--- src/rtl/core_ctrl_pkg.sv ---
// Shared definitions for the pipeline sequencing control slice.
//   state_e   : sequencing FSM states
//   FWD_*     : EX operand forwarding select encodings
//   REG_ZERO  : architectural zero register (never hazards / forwards)
package core_ctrl_pkg;

    typedef enum logic [1:0] {
        INIT     = 2'd0,
        RUN      = 2'd1,
        MEM_WAIT = 2'd2,
        HALT     = 2'd3
    } state_e;

    localparam logic [1:0] FWD_RF  = 2'b00;
    localparam logic [1:0] FWD_EX  = 2'b01;
    localparam logic [1:0] FWD_MEM = 2'b10;
    localparam logic [1:0] FWD_WB  = 2'b11;

    localparam int unsigned REG_ZERO = 0;

endpackage

--- src/rtl/forward_select.sv ---
// Operand forwarding select for one source register.
//   src_i                  : source register field from ID
//   ex_rd_i/ex_reg_we_i/ex_load_i : EX-stage producer (loads cannot forward from EX)
//   mem_rd_i/mem_reg_we_i  : MEM-stage producer
//   wb_rd_i/wb_reg_we_i    : WB-stage producer
//   sel_o                  : FWD_RF / FWD_EX / FWD_MEM / FWD_WB, youngest producer wins
module forward_select
    import core_ctrl_pkg::*;
#(
    parameter int unsigned REG_ADDR_W = 5
) (
    input  logic [REG_ADDR_W-1:0] src_i,
    input  logic [REG_ADDR_W-1:0] ex_rd_i,
    input  logic                  ex_reg_we_i,
    input  logic                  ex_load_i,
    input  logic [REG_ADDR_W-1:0] mem_rd_i,
    input  logic                  mem_reg_we_i,
    input  logic [REG_ADDR_W-1:0] wb_rd_i,
    input  logic                  wb_reg_we_i,
    output logic [1:0]            sel_o
);

    localparam logic [REG_ADDR_W-1:0] ZERO_ADDR = REG_ADDR_W'(REG_ZERO);

    always_comb begin
        sel_o = FWD_RF;
        if (src_i != ZERO_ADDR) begin
            if (ex_reg_we_i && !ex_load_i && (ex_rd_i == src_i)) begin
                sel_o = FWD_EX;
            end else if (mem_reg_we_i && (mem_rd_i == src_i)) begin
                sel_o = FWD_MEM;
            end else if (wb_reg_we_i && (wb_rd_i == src_i)) begin
                sel_o = FWD_WB;
            end
        end
    end

endmodule

--- src/rtl/hazard_stall_controller.sv ---
// Pipeline sequencing controller for the 5-stage core.
// Flushes the pipe after reset, inserts a bubble on load-use hazards, freezes
// every pipeline register while data memory is not ready (halting after too
// many consecutive not-ready cycles), and generates EX forwarding selects.
//   clk, reset_n              : clock, async active-low reset
//   id_*                      : source fields / usage of the ID instruction
//   ex_*, mem_*, wb_*         : producers in later stages, memory handshake
//   pc_le .. memwb_le         : pipeline register load enables (Mealy)
//   cmux                      : 1 = zero ID control signals (bubble)
//   fwd_a, fwd_b              : rs / rt operand forwarding selects
//   halted                    : memory timeout flag, cleared only by reset
//   stall_cycles              : saturating count of cycles with pc_le=0
module hazard_stall_controller
    import core_ctrl_pkg::*;
#(
    parameter int unsigned REG_ADDR_W   = 5,
    parameter int unsigned INIT_CYCLES  = 2,
    parameter int unsigned MEM_WAIT_MAX = 15,
    parameter int unsigned STALL_CNT_W  = 16
) (
    input  logic                   clk,
    input  logic                   reset_n,
    input  logic [REG_ADDR_W-1:0]  id_rs,
    input  logic [REG_ADDR_W-1:0]  id_rt,
    input  logic                   id_uses_rs,
    input  logic                   id_uses_rt,
    input  logic [REG_ADDR_W-1:0]  ex_rd,
    input  logic                   ex_reg_we,
    input  logic                   ex_load,
    input  logic [REG_ADDR_W-1:0]  mem_rd,
    input  logic                   mem_reg_we,
    input  logic                   mem_access,
    input  logic                   dmem_ready,
    input  logic [REG_ADDR_W-1:0]  wb_rd,
    input  logic                   wb_reg_we,
    output logic                   pc_le,
    output logic                   ifid_le,
    output logic                   idex_le,
    output logic                   exmem_le,
    output logic                   memwb_le,
    output logic                   cmux,
    output logic [1:0]             fwd_a,
    output logic [1:0]             fwd_b,
    output logic                   halted,
    output logic [STALL_CNT_W-1:0] stall_cycles
);

    localparam logic [REG_ADDR_W-1:0] ZERO_ADDR = REG_ADDR_W'(REG_ZERO);
    localparam logic [3:0]            INIT_LAST = 4'(INIT_CYCLES - 1);
    localparam logic [7:0]            WAIT_MAX  = 8'(MEM_WAIT_MAX);

    state_e                 state_q, state_d;
    logic [3:0]             init_cnt_q, init_cnt_d;
    logic [7:0]             wait_cnt_q, wait_cnt_d;
    logic [STALL_CNT_W-1:0] stall_cnt_q, stall_cnt_d;

    logic load_use;
    logic mem_stall;
    logic run_rules;

    assign mem_stall = mem_access & ~dmem_ready;
    assign load_use  = ex_load & ex_reg_we & (ex_rd != ZERO_ADDR) &
                       ((id_uses_rs & (id_rs == ex_rd)) |
                        (id_uses_rt & (id_rt == ex_rd)));

    // State register
    always_ff @(posedge clk or negedge reset_n) begin
        if (!reset_n) begin
            state_q     <= INIT;
            init_cnt_q  <= '0;
            wait_cnt_q  <= '0;
            stall_cnt_q <= '0;
        end else begin
            state_q     <= state_d;
            init_cnt_q  <= init_cnt_d;
            wait_cnt_q  <= wait_cnt_d;
            stall_cnt_q <= stall_cnt_d;
        end
    end

    // Next-state logic
    always_comb begin
        state_d    = state_q;
        init_cnt_d = init_cnt_q;
        wait_cnt_d = wait_cnt_q;
        unique case (state_q)
            INIT: begin
                init_cnt_d = init_cnt_q + 4'd1;
                if (init_cnt_q == INIT_LAST) state_d = RUN;
            end
            RUN: begin
                if (mem_stall) begin
                    state_d    = MEM_WAIT;
                    wait_cnt_d = 8'd1;
                end
            end
            MEM_WAIT: begin
                if (dmem_ready) begin
                    state_d = RUN;
                end else if (wait_cnt_q < WAIT_MAX) begin
                    wait_cnt_d = wait_cnt_q + 8'd1;
                end else begin
                    state_d = HALT;
                end
            end
            HALT: state_d = HALT;
            default: state_d = INIT;
        endcase

        stall_cnt_d = stall_cnt_q;
        if (!pc_le && (stall_cnt_q != '1)) stall_cnt_d = stall_cnt_q + 1'b1;
    end

    // Output logic: the MEM_WAIT release cycle reuses the RUN hazard rules
    always_comb begin
        pc_le     = 1'b0;
        ifid_le   = 1'b0;
        idex_le   = 1'b0;
        exmem_le  = 1'b0;
        memwb_le  = 1'b0;
        cmux      = 1'b0;
        run_rules = 1'b0;
        unique case (state_q)
            INIT: begin
                idex_le  = 1'b1;
                exmem_le = 1'b1;
                memwb_le = 1'b1;
                cmux     = 1'b1;
            end
            RUN:      run_rules = ~mem_stall;
            MEM_WAIT: run_rules = dmem_ready;
            HALT:     cmux = 1'b1;
            default:  cmux = 1'b1;
        endcase
        if (run_rules) begin
            pc_le    = ~load_use;
            ifid_le  = ~load_use;
            idex_le  = 1'b1;
            exmem_le = 1'b1;
            memwb_le = 1'b1;
            cmux     = load_use;
        end
    end

    assign halted       = (state_q == HALT);
    assign stall_cycles = stall_cnt_q;

    forward_select #(.REG_ADDR_W(REG_ADDR_W)) u_fwd_a (
        .src_i        (id_rs),
        .ex_rd_i      (ex_rd),
        .ex_reg_we_i  (ex_reg_we),
        .ex_load_i    (ex_load),
        .mem_rd_i     (mem_rd),
        .mem_reg_we_i (mem_reg_we),
        .wb_rd_i      (wb_rd),
        .wb_reg_we_i  (wb_reg_we),
        .sel_o        (fwd_a)
    );

    forward_select #(.REG_ADDR_W(REG_ADDR_W)) u_fwd_b (
        .src_i        (id_rt),
        .ex_rd_i      (ex_rd),
        .ex_reg_we_i  (ex_reg_we),
        .ex_load_i    (ex_load),
        .mem_rd_i     (mem_rd),
        .mem_reg_we_i (mem_reg_we),
        .wb_rd_i      (wb_rd),
        .wb_reg_we_i  (wb_reg_we),
        .sel_o        (fwd_b)
    );

endmodule
--- config.mk ---
export PLATFORM = ihp-sg13g2
export DESIGN_NAME = hazard_stall_controller
export DESIGN_NICKNAME = d
export VERILOG_FILES = /design/src/rtl/core_ctrl_pkg.sv /design/src/rtl/forward_select.sv /design/src/rtl/hazard_stall_controller.sv
export SDC_FILE = /design/constraint.sdc
export NUM_CORES = 1
export LEC_CHECK = 0
export BUFFER_PORTS_ARGS = -buffer_cell sg13g2_buf_2
export CAP_MARGIN = 15
export CORE_UTILIZATION = 48
export DETAILED_ROUTE_END_ITERATION = 8
export GPL_TIMING_DRIVEN = 1
export MAX_ROUTING_LAYER = Metal4
export PLACE_DENSITY = 0.78
export SLEW_MARGIN = 20
export SYNTH_ARGS = -nofsm -noshare
export SYNTH_HDL_FRONTEND = slang
export SYNTH_SLANG_ARGS = --single-unit
--- constraint.sdc ---
create_clock -name clk -period 1.7 [get_ports clk]
set_input_delay 0.51 -clock clk [delete_from_list [all_inputs] [get_ports clk]]
set_output_delay 0.51 -clock clk [all_outputs]
set_load 0.01 [all_outputs]
### Yosys cells after proc, flatten, opt, wreduce, memory -nomap -nowiden

Cells that the tools add are included.

| storage, ports and cells | value |
|---|---|
| input bits | 35 |
| flip-flop bits (word level) | 30 |

| operators by class | value |
|---|---|
| bitwise operators | 10 |
| add/subtract/negate cells | 3 |
| equal/unequal tests | 18 |
| mux-type cells | 23 |
| reductions and logical operators | 18 |
| order comparisons | 1 |

Operators by type and width:

| operator | count |
|---|---|
| == test 5 bit | 8 |
| 2-to-1 mux 2 bit | 12 |
| 2-to-1 mux 8 bit | 3 |
| adder 16 x 1 -> 16 bit, second input constant | 1 |
| != test 16 bit, second input constant | 1 |
| case mux 8 bit (2 select lines) | 1 |
| nonzero test 5 bit | 3 |
| adder 8 x 1 -> 8 bit, second input constant | 1 |
| logical AND 1 bit | 8 |
| < comparator 8 x 4 -> 1 bit, second input constant | 1 |
| != test 2 bit, second input constant | 4 |
| case mux 2 bit (4 select lines) | 1 |
| AND 1 bit | 6 |
| 2-to-1 mux 1 bit | 5 |
| adder 4 x 1 -> 4 bit, second input constant | 1 |
| == test 2 bit, second input constant | 2 |
| == test 4 x 1 -> 1 bit, second input constant | 1 |
| AND reduction 4 bit | 1 |
| != test 3 bit, second input constant | 1 |
| NOT 1 bit | 3 |
| AND reduction 3 bit | 1 |
| == test 2 x 1 -> 1 bit, second input constant | 1 |
| logical NOT 1 bit | 2 |
| logical NOT 2 bit | 1 |
| other kinds (4) | 4 |

### Longest topological paths before layout

Gate-level depths: netlist of the first run.

| depth | value |
|---|---|
| word-level depth | 8 |
| gate-level depth with buffers | 8 |
| mapped depth without buffers | 6 |

### Cells and area by module

Synthesis of the first run repeated with hierarchy kept, for this count alone.

| unflattened totals | value |
|---|---|
| cell total of the unflattened synthesis | 225 |
| area total of the unflattened synthesis | 3665.0 sq um |

Modules (own cells, without submodules):

| module | seq. area each (sq um) | instances | area an instance (sq um) | cells an instance |
|---|---|---|---|---|
| hazard_stall_controller | 1469.7 | 1 | 2863.0 | 163 |
| forward_select | 0.0 | 2 | 401.0 | 31 |

### Least setup slack after synthesis of the first run

No wires, ideal clock.

| timing path | value |
|---|---|
| kind | input port to output port |
| from | input ex_rd[3] |
| to | output pc_le |
| cell stages on the path | 8 |
| data required time | 1190 ps |
| arrival time | 1256 ps |
| slack | -66 ps |
| cell sequence | xor2_1 nor3_1 a22oi_1 o21ai_1 buf_4 buf_8 inv_1 buf_1 |

| on the way | value |
|---|---|
| word-level cells in the longest chain between the ends | 6 |
| elaborated cells between the ends (all ways) | 10 |
| classes of those cells | eq/ne: 2; mux: 1; bitwise: 6; reduce/logical: 1 |

RTL lines:

| item | line | source |
|---|---|---|
| start, declared | hazard_stall_controller.sv:27 | `input logic [REG_ADDR_W-1:0] ex_rd,` |
| == test 5 bit (on tied branches) | hazard_stall_controller.sv:63, hazard_stall_controller.sv:64 |  |
| AND 1 bit (on tied branches) | hazard_stall_controller.sv:63, hazard_stall_controller.sv:64 |  |
| OR 1 bit | hazard_stall_controller.sv:63 | `((id_uses_rs & (id_rs == ex_rd)) \|` |
| AND 1 bit * | hazard_stall_controller.sv:62 | `assign load_use = ex_load & ex_reg_we & (ex_rd != ZERO_ADDR) &` |
| NOT 1 bit * | -- |  |
| 2-to-1 mux 1 bit * | -- |  |
| end, declared | hazard_stall_controller.sv:36 | `output logic pc_le,` |

Mark *: on every way between the ends. The rest lies on a longest branch, timed or not.

### Final worst setup path of the first run

| timing path | value |
|---|---|
| from | input id_rs[1] |
| to | output fwd_a[1] |

| on the way | value |
|---|---|
| word-level cells in the longest chain between the ends | 6 |
| elaborated cells between the ends (all ways) | 11 |
| classes of those cells | eq/ne: 3; mux: 4; reduce/logical: 4 |

RTL lines:

| item | line | source |
|---|---|---|
| start, declared | hazard_stall_controller.sv:23 | `input logic [REG_ADDR_W-1:0] id_rs,` |
| == test 5 bit | forward_select.sv:32 | `end else if (wb_reg_we_i && (wb_rd_i == src_i)) begin` |
| logical AND 1 bit | forward_select.sv:32 |  |
| 2-to-1 mux 2 bit | forward_select.sv:32 |  |
| 2-to-1 mux 2 bit | forward_select.sv:30 | `end else if (mem_reg_we_i && (mem_rd_i == src_i)) begin` |
| 2-to-1 mux 2 bit | forward_select.sv:28 | `if (ex_reg_we_i && !ex_load_i && (ex_rd_i == src_i)) begin` |
| 2-to-1 mux 2 bit * | forward_select.sv:27 | `if (src_i != ZERO_ADDR) begin` |
| end, declared | hazard_stall_controller.sv:42 | `output logic [1:0] fwd_a,` |

Marks and branches as above.

==> flow_summary.json, run 1 <==
{
  "rows": 22,
  "worstHoldPathType": "register to register",
  "avgSynthCellArea_um2": 16.0,
  "clk_pin_slew_ns": 0.03,
  "max_slew_margin_pct": 86.8,
  "drv_cap": 0,
  "rsz0062_at_grt": "true",
  "startpoint": "id_rs[1]",
  "max_freq_ghz": 0.534,
  "tap_cells": 0,
  "core_um2": 7070,
  "synth_area_um2": 3520,
  "place.gp.congestion": 0.745,
  "cts_sinks": 30,
  "root_buffer": "buf_4",
  "h-tree-depth": 3,
  "grt_pass1_wl_um": 12400,
  "routed-wl-metal3_um": 3480,
  "reg2reg_from": "state_q[1]$_DFFE_PN0P_",
  "worst_ep_required_time_ns": 1.19,
  "syn_nets": 255,
  "drv_slew": 0,
  "crit_path_end_kind": "primary output",
  "synth.top_cell.area_share_pct": 41.8,
  "final_antenna_net_count": 0,
  "critPathKind": "primary input to primary output",
  "ir_drop_v": 0.00879,
  "hpwlAfterDp_um": 6090,
  "routed_via_density": 5.75,
  "cts_hold_buf": 0,
  "track_usage_pct": 10.7,
  "crit_path_start_kind": "primary input",
  "clock_path_buffers": 2,
  "io_pins": 62,
  "area_delta_synth_final_pct": 41.5,
  "crit_end": "fwd_a[1]",
  "die-height_um": 121,
  "setup_viol": 10,
  "cts_tree": "built",
  "post-route-drc-count": 0,
  "finalHoldViolCount": 0,
  "ys_ff_latch": 30,
  "detail_route.wirelength.metal2_um": 4280,
  "violations": "setup timing",
  "start_util_pct": 49.8,
  "stdcell_count": 325,
  "wl_metal4_um": 335,
  "r2r-end": "stall_cycles[5]$_DFFE_PN0P_",
  "diodes": 0,
  "drv_fanout": 0,
  "reg2reg_depth": 11,
  "fin_setup_tns_ns": -0.972,
  "wire_per_inst_um": 24.9,
  "clock_latency_ns": 0.22,
  "tightest_slew_ns": 0.331,
  "synth_top_cells_by_count": "30 x dfrbpq_1, 29 x xor2_1, 16 x nand3_1",
  "cts_buffers": 9,
  "cp.arrival_ns": 1.36,
  "layout_setup_ws_ns": -0.172,
  "initialDrtViolationCount": 90,
  "whs_ns": 0.287,
  "dieArea_um2": 14500,
  "synth_most_common_cell": "dfrbpq_1",
  "syn-instance-count": 220,
  "fin_crit_sh_pct": 110,
  "ys_warn_count": 1,
  "ys_types": 28,
  "worstPathMaxFanout": 3,
  "ys_seq_area_share_pct": 41.8,
  "grt_pass1_vias": 1942,
  "die_w_um": 121,
  "outcome": "finished, violations left",
  "route.vias.total": 1868,
  "grt_overflow": 0,
  "drive_gt1_share_pct": 31.1,
  "p_per_area_nw_per_um2": 472,
  "clock_skew_ns": 0.00512,
  "timing.reg2reg.setup_slack_ns": 0.19,
  "wl_um": 8100,
  "antenna_found_initial": 0,
  "synth.area.top_cells": "dfrbpq_1 42%, xor2_1 12%, xnor2_1 6.2%",
  "nets": 360,
  "post-route-min-period_ns": 1.87,
  "grt_max_degree": 9,
  "utilization_pct": 70.4,
  "p_leak_nw": 173,
  "synth_area_leader_cell": "dfrbpq_1",
  "portBuffers": 61,
  "first_pass_iters": 4,
  "placedCellCount": 304,
  "synthFlopType": "dfrbpq_1",
  "n_fill_cell": 330
}
-- report_power, final --
group | switching (W) | internal [W]
clock | 0.000163 | 0.000196
combinational | 0.000297 | 0.000360
sequential | 0.000118 | 0.00121
total | 0.000577 | 0.00177
-- sequential cells by signal, indices dropped and copies added, names as in the netlist --
signal and cells:
wait_cnt_q 8, stall_cycles 16, init_cnt_q 4, state_q 2
-- routing by layer --
metal | vias to the layer above | part of all wire (%) | track usage, %
Metal1 | 994 | - | -
Metal2 | 816 | 53 | 20.0
Metal3 | 58 | 43 | 11.6
Metal4 | 0 | 4.1 | 0.263
Metal5 | - | 0 | -
-- critical path: stages --
cell and delay (ns):
buf_16 0.06, xor2_1 0.11, nor4_2 0.20, nand3_1 0.17
nor2b_2 0.13, nor3_2 0.08, buf_2 0.10
-- cells by family after synthesis --
family / Yosys count / share of synthesized area [%]
buffers and inverters: 21 / 5.00
muxes: 3 / 1.55
AOI/OAI and AO/OA: 25 / 6.81
and+or+nand+nor: 97 / 26.7
DFF: 30 / 41.8
xor gates and xnor gates: 44 / 18.2
-- stage by stage --
stage	setup WS [ns]	cell area, µm²	power, W
2_1_floorplan	-0.0218	3570	0.00169
3_3_place_gp	-0.195	4220	0.00189
3_5_place_dp	-0.317	4230	0.00191
4_1_cts	-0.132	4790	0.00234
5_1_grt	-0.238	4980	0.00248
6_report	-0.172	4980	0.00235
-- worst min path at each step --
stage,startpoint,to,slack [ns],cells past startpoint
after global routing,init_cnt_q[3]$_DFFE_PN0P_,init_cnt_q[3]$_DFFE_PN0P_,0.31,1
final,init_cnt_q[3]$_DFFE_PN0P_,init_cnt_q[3]$_DFFE_PN0P_,0.29,1
after floorplan,init_cnt_q[3]$_DFFE_PN0P_,init_cnt_q[3]$_DFFE_PN0P_,0.26,1
after detailed placement,init_cnt_q[3]$_DFFE_PN0P_,init_cnt_q[3]$_DFFE_PN0P_,0.28,1
after global placement,init_cnt_q[3]$_DFFE_PN0P_,init_cnt_q[3]$_DFFE_PN0P_,0.27,1
after CTS,init_cnt_q[3]$_DFFE_PN0P_,init_cnt_q[3]$_DFFE_PN0P_,0.29,1
-- layout make-up --
| type | count | area, µm² | share of cell area [%] |
|---|---|---|---|
| flip-flops and latches | 30 | 1470 | 29.5 |
| clock buffers | 9 | 131 | 2.62 |
| inverters | 13 | 83.5 | 1.68 |
| clock inverters | 2 | 10.9 | 0.219 |
| repair buffers | 102 | 1310 | 26.3 |
| multi-input cells | 169 | 1970 | 39.6 |
-- what timing repair did --
item	in CTS	in global routing
gates resized for setup	33	17
setup endpoints to repair	16	19
setup buffers	7	5
pin swaps	19	14
endpoints found under the hold margin	0	0
-- cells in the final DEF (no fill, tap or decap), types with 6 or more instances in the layout --
master,count
nor4_1,6
dfrbpq_1,30
buf_2,45
buf_8,15
nand4_1,7
xor2_1,29
buf_1,34
a21oi_1,13
xnor2_1,15
nor3_2,7
buf_16,6
buf_4,11
nor2b_1,6
nand2_1,7
nand2b_1,7
inv_1,14
o21ai_1,6
nor2_1,8
and2_1,10
nand3_1,16
Note: power is estimated with default switching activity, not from simulation.
==> inputs of run 2 (changes only) <==
CTS_CLUSTER_SIZE = 4   (was unset)
PLACE_DENSITY = 0.9   (was 0.78)
==> run 2 against run 1 <==
Compared with the run above:
- the run still ends with setup timing unresolved
- via count grew 4.9%
- wire length up 6.6%
- critical path depth up 2
- combinational power is 3.3% lower
- sequential share of layout area increased by 0.14 points
- global-route usage is 1.1 points higher
- clock-buffer cell count unchanged
- power is 0.76% lower
- first-iteration DRC count rose by 74%
- cell count up 1.2%
- clock skew fell by 0.0025 ns
- non-clock buffer count rose by 4
- critical path type unchanged
- largest cell class unchanged
- highest routed layer unchanged
==> flow_summary.json, run 2 (synthesis gave the netlist of run 1 again) <==
{
  "layout_setup_ws_ns": -0.194,
  "fin_setup_tns_ns": -0.711,
  "violations": "setup timing",
  "finalHoldViolCount": 0,
  "drv_slew": 0,
  "drv_cap": 0,
  "layout_common_cells": "45 x buf_2, 37 x buf_1, 30 x dfrbpq_1",
  "setup_viol": 7,
  "clock_path_buffers": 2,
  "tightest_slew_ns": 0.315,
  "max_freq_ghz": 0.528,
  "rows": 22,
  "pwr-share-clk_pct": 15.3,
  "nets": 364,
  "antenna_found_initial": 0,
  "cts_tree": "built",
  "crit_path_end_kind": "primary output",
  "place.gp.congestion": 0.767,
  "wl_um": 8640,
  "start_util_pct": 49.8,
  "post-route-min-period_ns": 1.89,
  "root_buffer": "buf_4",
  "grt_max_degree": 9,
  "r2r-end": "stall_cycles[5]$_DFFE_PN0P_",
  "first_pass_iters": 4,
  "largest_reg_flops": 16,
  "reg2reg_from": "stall_cycles[0]$_DFFE_PN0P_",
  "initialDrtViolationCount": 157,
  "cts_sinks": 30,
  "hpwlAfterDp_um": 6300,
  "fin_crit_sh_pct": 111,
  "clk_pin_slew_ns": 0.04,
  "die-height_um": 121,
  "post-route-drc-count": 0,
  "max_slew_margin_pct": 87.4,
  "cp.arrival_ns": 1.38,
  "p_leak_nw": 173,
  "worstHoldPathType": "register to register",
  "die_w_um": 121,
  "critPathKind": "primary input to primary output",
  "wl_metal4_um": 439,
  "rsz0062_at_grt": "true",
  "placed_area_um2": 4230,
  "crit_end": "cmux",
  "worst_ep_required_time_ns": 1.19,
  "timing.reg2reg.setup_slack_ns": 0.32,
  "grt_overflow": 0,
  "core_um2": 7070,
  "p_switching_w": 0.000582,
  "seq_power_share_pct": 57.5,
  "grt_pass1_wl_um": 13500,
  "wire_per_inst_um": 26.3,
  "crit_path_start_kind": "primary input",
  "intPower_w": 0.00175,
  "routed_via_density": 5.96,
  "reg2reg_depth": 5,
  "ir_drop_v": 0.00352,
  "p_per_area_nw_per_um2": 470,
  "routed-wl-metal3_um": 3500,
  "io_pins": 62,
  "cts_buffers": 9,
  "startpoint": "ex_rd[3]",
  "layout_commonest_cell": "buf_2",
  "combPwrFrac_pct": 27.3,
  "clock_latency_ns": 0.21,
  "route.vias.total": 1960,
  "portBuffers": 61,
  "detail_route.wirelength.metal2_um": 4700,
  "diodes": 0,
  "switching_share_pct": 25.0,
  "track_usage_pct": 11.8,
  "fin_area_um2": 4950,
  "h-tree-depth": 3,
  "drive_gt1_share_pct": 30.1,
  "drv_fanout": 0,
  "dieArea_um2": 14500,
  "area_delta_synth_final_pct": 40.8,
  "worstPathMaxFanout": 3,
  "outcome": "finished, violations left",
  "tap_cells": 0,
  "final_antenna_net_count": 0,
  "grt_pass1_vias": 1999,
  "clock_skew_ns": 0.00260
}
-- run 2: worst min path at each step --
| stage | startpoint | end | slack [ns] | cells past startpoint |
|---|---|---|---|---|
| 2_1_floorplan | init_cnt_q[3]$_DFFE_PN0P_ | init_cnt_q[3]$_DFFE_PN0P_ | 0.26 | 1 |
| 3_3_place_gp | init_cnt_q[3]$_DFFE_PN0P_ | init_cnt_q[3]$_DFFE_PN0P_ | 0.27 | 1 |
| 3_5_place_dp | stall_cycles[3]$_DFFE_PN0P_ | stall_cycles[3]$_DFFE_PN0P_ | 0.28 | 1 |
| 4_1_cts | stall_cycles[3]$_DFFE_PN0P_ | stall_cycles[3]$_DFFE_PN0P_ | 0.29 | 1 |
| 5_1_grt | stall_cycles[3]$_DFFE_PN0P_ | stall_cycles[3]$_DFFE_PN0P_ | 0.30 | 1 |
| 6_report | init_cnt_q[2]$_DFFE_PN0P_ | init_cnt_q[2]$_DFFE_PN0P_ | 0.30 | 1 |
-- run 2: cell type report --
type                    instances  area, µm²
inverters                      13       85.3
multi-input cells             169       1950
flip-flops and latches         30       1470
repair buffers                106       1310
clock buffers                   9        131
clock inverters                 2       10.9
fillers                       325       2110
-- run 2: what timing repair did --
action,4_1_cts,5_1_grt
hold buffers,0,0
setup buffers,14,3
gates resized for setup,36,14
pin swaps,28,11
endpoints found under the setup margin,7,8
-- run 2: power groups by stage --
stage	combinational, W	sequential [W]	clock (W)
after global routing	0.000700	0.00136	0.000393
after global placement	0.000544	0.00134	0
final	0.000635	0.00134	0.000355
after floorplan	0.000358	0.00133	0
after detailed placement	0.000566	0.00135	0
after CTS	0.000624	0.00134	0.000366
-- run 2: critical path, stage by stage --
cell and delay, ns:
buf_8 0.06, xor2_1 0.12, nor3_2 0.13, a22oi_1 0.11
nor2_2 0.08, buf_1 0.09, inv_2 0.04, o21ai_1 0.12
buf_2 0.12
-- run 2: through the flow --
step / worst slack (ns) / utilization [%] / instances / hold slack (ns) / total power, W
finish: -0.194 / 70.1 / 329 / 0.297 / 0.00233
global route: -0.265 / 70.1 / 329 / 0.301 / 0.00246
CTS: -0.100 / 68.9 / 330 / 0.293 / 0.00233
detailed placement: -0.212 / 59.9 / 305 / 0.284 / 0.00192
global placement: -0.171 / 59.9 / 305 / 0.271 / 0.00188
floorplan: -0.0218 / - / 220 / 0.261 / 0.00169
-- run 2: layer usage --
layer	part of all wire, %	global-route usage (%)
Metal3	41	11.8
Metal5	0	-
Metal2	54	23.4
Metal4	5.1	0.394
==> inputs of run 3 (changes only) <==
REMOVE_ABC_BUFFERS = 1   (was unset)
==> run 3 against run 2 <==
Compared with the run above:
- the run still ends with setup timing unresolved
- clock power about the same
- clock skew up 0.0040 ns
- wire length down 0.79%
- first-iteration DRC count down 41%
- setup slack better by 0.0058 ns
- power down 0.98%
- clock-buffer cell count unchanged
- global-route usage down 0.67 points
- via count up 0.82%
- sequential power about the same
- worst hold slack about the same
- sequential cell count unchanged
- highest routed layer unchanged
==> flow_summary.json, run 3 (synthesis gave the netlist of run 1 again) <==
{
  "clock_path_buffers": 2,
  "max_stage_delay_ns": 0.19,
  "slowest_stage": "nor4_2",
  "root_buffer": "buf_4",
  "cts_tree": "built",
  "drv_fanout": 0,
  "initialDrtViolationCount": 93,
  "worstPathMaxFanout": 3,
  "start_util_pct": 49.8,
  "fin_setup_tns_ns": -0.954,
  "outcome": "finished, violations left",
  "clock_skew_ns": 0.00657,
  "reg2reg_from": "stall_cycles[2]$_DFFE_PN0P_",
  "whs_endpoint": "wait_cnt_q[3]$_DFFE_PN0P_",
  "top_layer_used": "Metal4",
  "grt_pass1_wl_um": 12700,
  "finalHoldViolCount": 0,
  "p_leak_nw": 173,
  "fin_crit_sh_pct": 111,
  "timing.reg2reg.setup_slack_ns": 0.32,
  "seq_area_um2": 1470,
  "tap_cells": 0,
  "cpLargestDelayFamily": "simple AND/OR/NAND/NOR gates",
  "whs_path_depth": 2,
  "final_antenna_net_count": 0,
  "diodes": 0,
  "seq_power_share_pct": 57.9,
  "antenna_found_initial": 0,
  "crit_path_start_kind": "primary input",
  "place.gp.congestion": 0.768,
  "die-height_um": 121,
  "crit_path_end_kind": "primary output",
  "routed_via_density": 5.95,
  "layout_common_cells": "49 x buf_2, 44 x buf_1, 30 x dfrbpq_1",
  "min-delay-start": "wait_cnt_q[3]$_DFFE_PN0P_",
  "wl_um": 8570,
  "core_um2": 7070,
  "p_per_area_nw_per_um2": 468,
  "routed-wl-metal3_um": 3630,
  "drv_cap": 0,
  "nets": 367,
  "h-tree-depth": 3,
  "wl_metal4_um": 304,
  "drv_slew": 0,
  "post-route-drc-count": 0,
  "route.vias.total": 1976,
  "die_w_um": 121,
  "cp.arrival_ns": 1.38,
  "tightest_slew_ns": 0.297,
  "portBuffers": 61,
  "track_usage_pct": 11.2,
  "pwr-share-clk_pct": 15.5,
  "layout_setup_ws_ns": -0.188,
  "pre_cts_slack_ns": -0.197,
  "rsz0062_at_grt": "true",
  "first_pass_iters": 4,
  "grt_overflow": 0,
  "combPwrFrac_pct": 26.7,
  "ir_drop_v": 0.00417,
  "worstHoldPathType": "register to register",
  "cts_sinks": 30,
  "r2r-end": "stall_cycles[5]$_DFFE_PN0P_",
  "multiInputGateArea_um2": 1970,
  "whs_ns": 0.297,
  "area_delta_synth_final_pct": 40.0,
  "n_fill_cell": 334,
  "grt_pass1_vias": 1957,
  "intPower_w": 0.00173,
  "post-route-min-period_ns": 1.89,
  "clock_latency_ns": 0.22,
  "dieArea_um2": 14500,
  "cts_buffers": 9,
  "drive_gt1_share_pct": 28.0,
  "cp_num_buf_inv": 3,
  "wire_per_inst_um": 25.8,
  "rows": 22,
  "worst_ep_required_time_ns": 1.19,
  "p_switching_w": 0.000580,
  "layout_commonest_cell": "buf_2",
  "detail_route.wirelength.metal2_um": 4640,
  "hpwlAfterDp_um": 6260,
  "setup_viol": 7,
  "largest_reg_flops": 16,
  "max_slew_margin_pct": 88.1,
  "io_pins": 62,
  "switching_share_pct": 25.1,
  "utilization_pct": 69.7,
  "path_cells": "buf_16 > buf_1 > xor2_1 > nor4_2 > and3_1 > a21oi_1 > nor2_1 > buf_2",
  "critPathKind": "primary input to primary output",
  "clk_pin_slew_ns": 0.03,
  "grt_max_degree": 9,
  "reg2reg_depth": 5,
  "max_freq_ghz": 0.530,
  "violations": "setup timing",
  "cts_hold_buf": 0
}
==> run 3: cell count changes in the layout (fill, tap and decap cells not counted), sizes merged <==
| cell | previous run | this run |
|---|---|---|
| buf | 115 | 118 |
==> run 3: layer usage <==
layer   up-vias  global-route usage, %
Metal1     1006                      -
Metal2      918                   21.0
Metal3       52                   11.9
Metal4        0                  0.361
Metal5        -                      -
==> run 3: worst max path at each step <==
stage	from	end	slack (ns)	cells after the start
6_report	id_rt[0]	fwd_b[0]	-0.19	8
5_1_grt	id_rt[0]	fwd_b[0]	-0.21	8
4_1_cts	id_rs[1]	fwd_a[1]	-0.14	8
3_5_place_dp	id_rs[4]	fwd_a[1]	-0.20	8
3_3_place_gp	id_rs[4]	fwd_a[1]	-0.14	8
2_1_floorplan	ex_rd[3]	ifid_le	-0.26	5
==> run 3: stage by stage <==
step / power [W] / cell area, µm² / cells
final: 0.00231 / 4930 / 332
after global routing: 0.00244 / 4930 / 332
after CTS: 0.00229 / 4730 / 328
after detailed placement: 0.00190 / 4250 / 312
after global placement: 0.00187 / 4250 / 312
after floorplan: 0.00163 / 3410 / 212
==> run 3: power by group through the flow <==
stage	Combinational, W	Sequential [W]	Clock (W)
after floorplan	0.000305	0.00133	0
after global placement	0.000532	0.00134	0
after detailed placement	0.000550	0.00135	0
after CTS	0.000589	0.00133	0.000364
after global routing	0.000679	0.00136	0.000398
final	0.000615	0.00134	0.000356
==> run 3: final cells by class <==
class | count | share of cell area [%]
clock inverter | 2 | 0.221
clock buffer | 9 | 2.65
sequential | 30 | 29.8
inverter | 13 | 1.44
timing repair buffer | 109 | 25.8
multi-input combinational | 169 | 40.0
==> run 3: worst min-delay path: stages (launching register included) <==
cell	delay (ns)
dfrbpq_1	0.18
inv_1	0.03
a21oi_1	0.05
==> run 3: timing repair <==
| item | in CTS | in global routing |
|---|---|---|
| pin swaps | 21 | 11 |
| setup endpoints to repair | 7 | 13 |
| setup buffers | 5 | 4 |
| gates resized for setup | 25 | 16 |
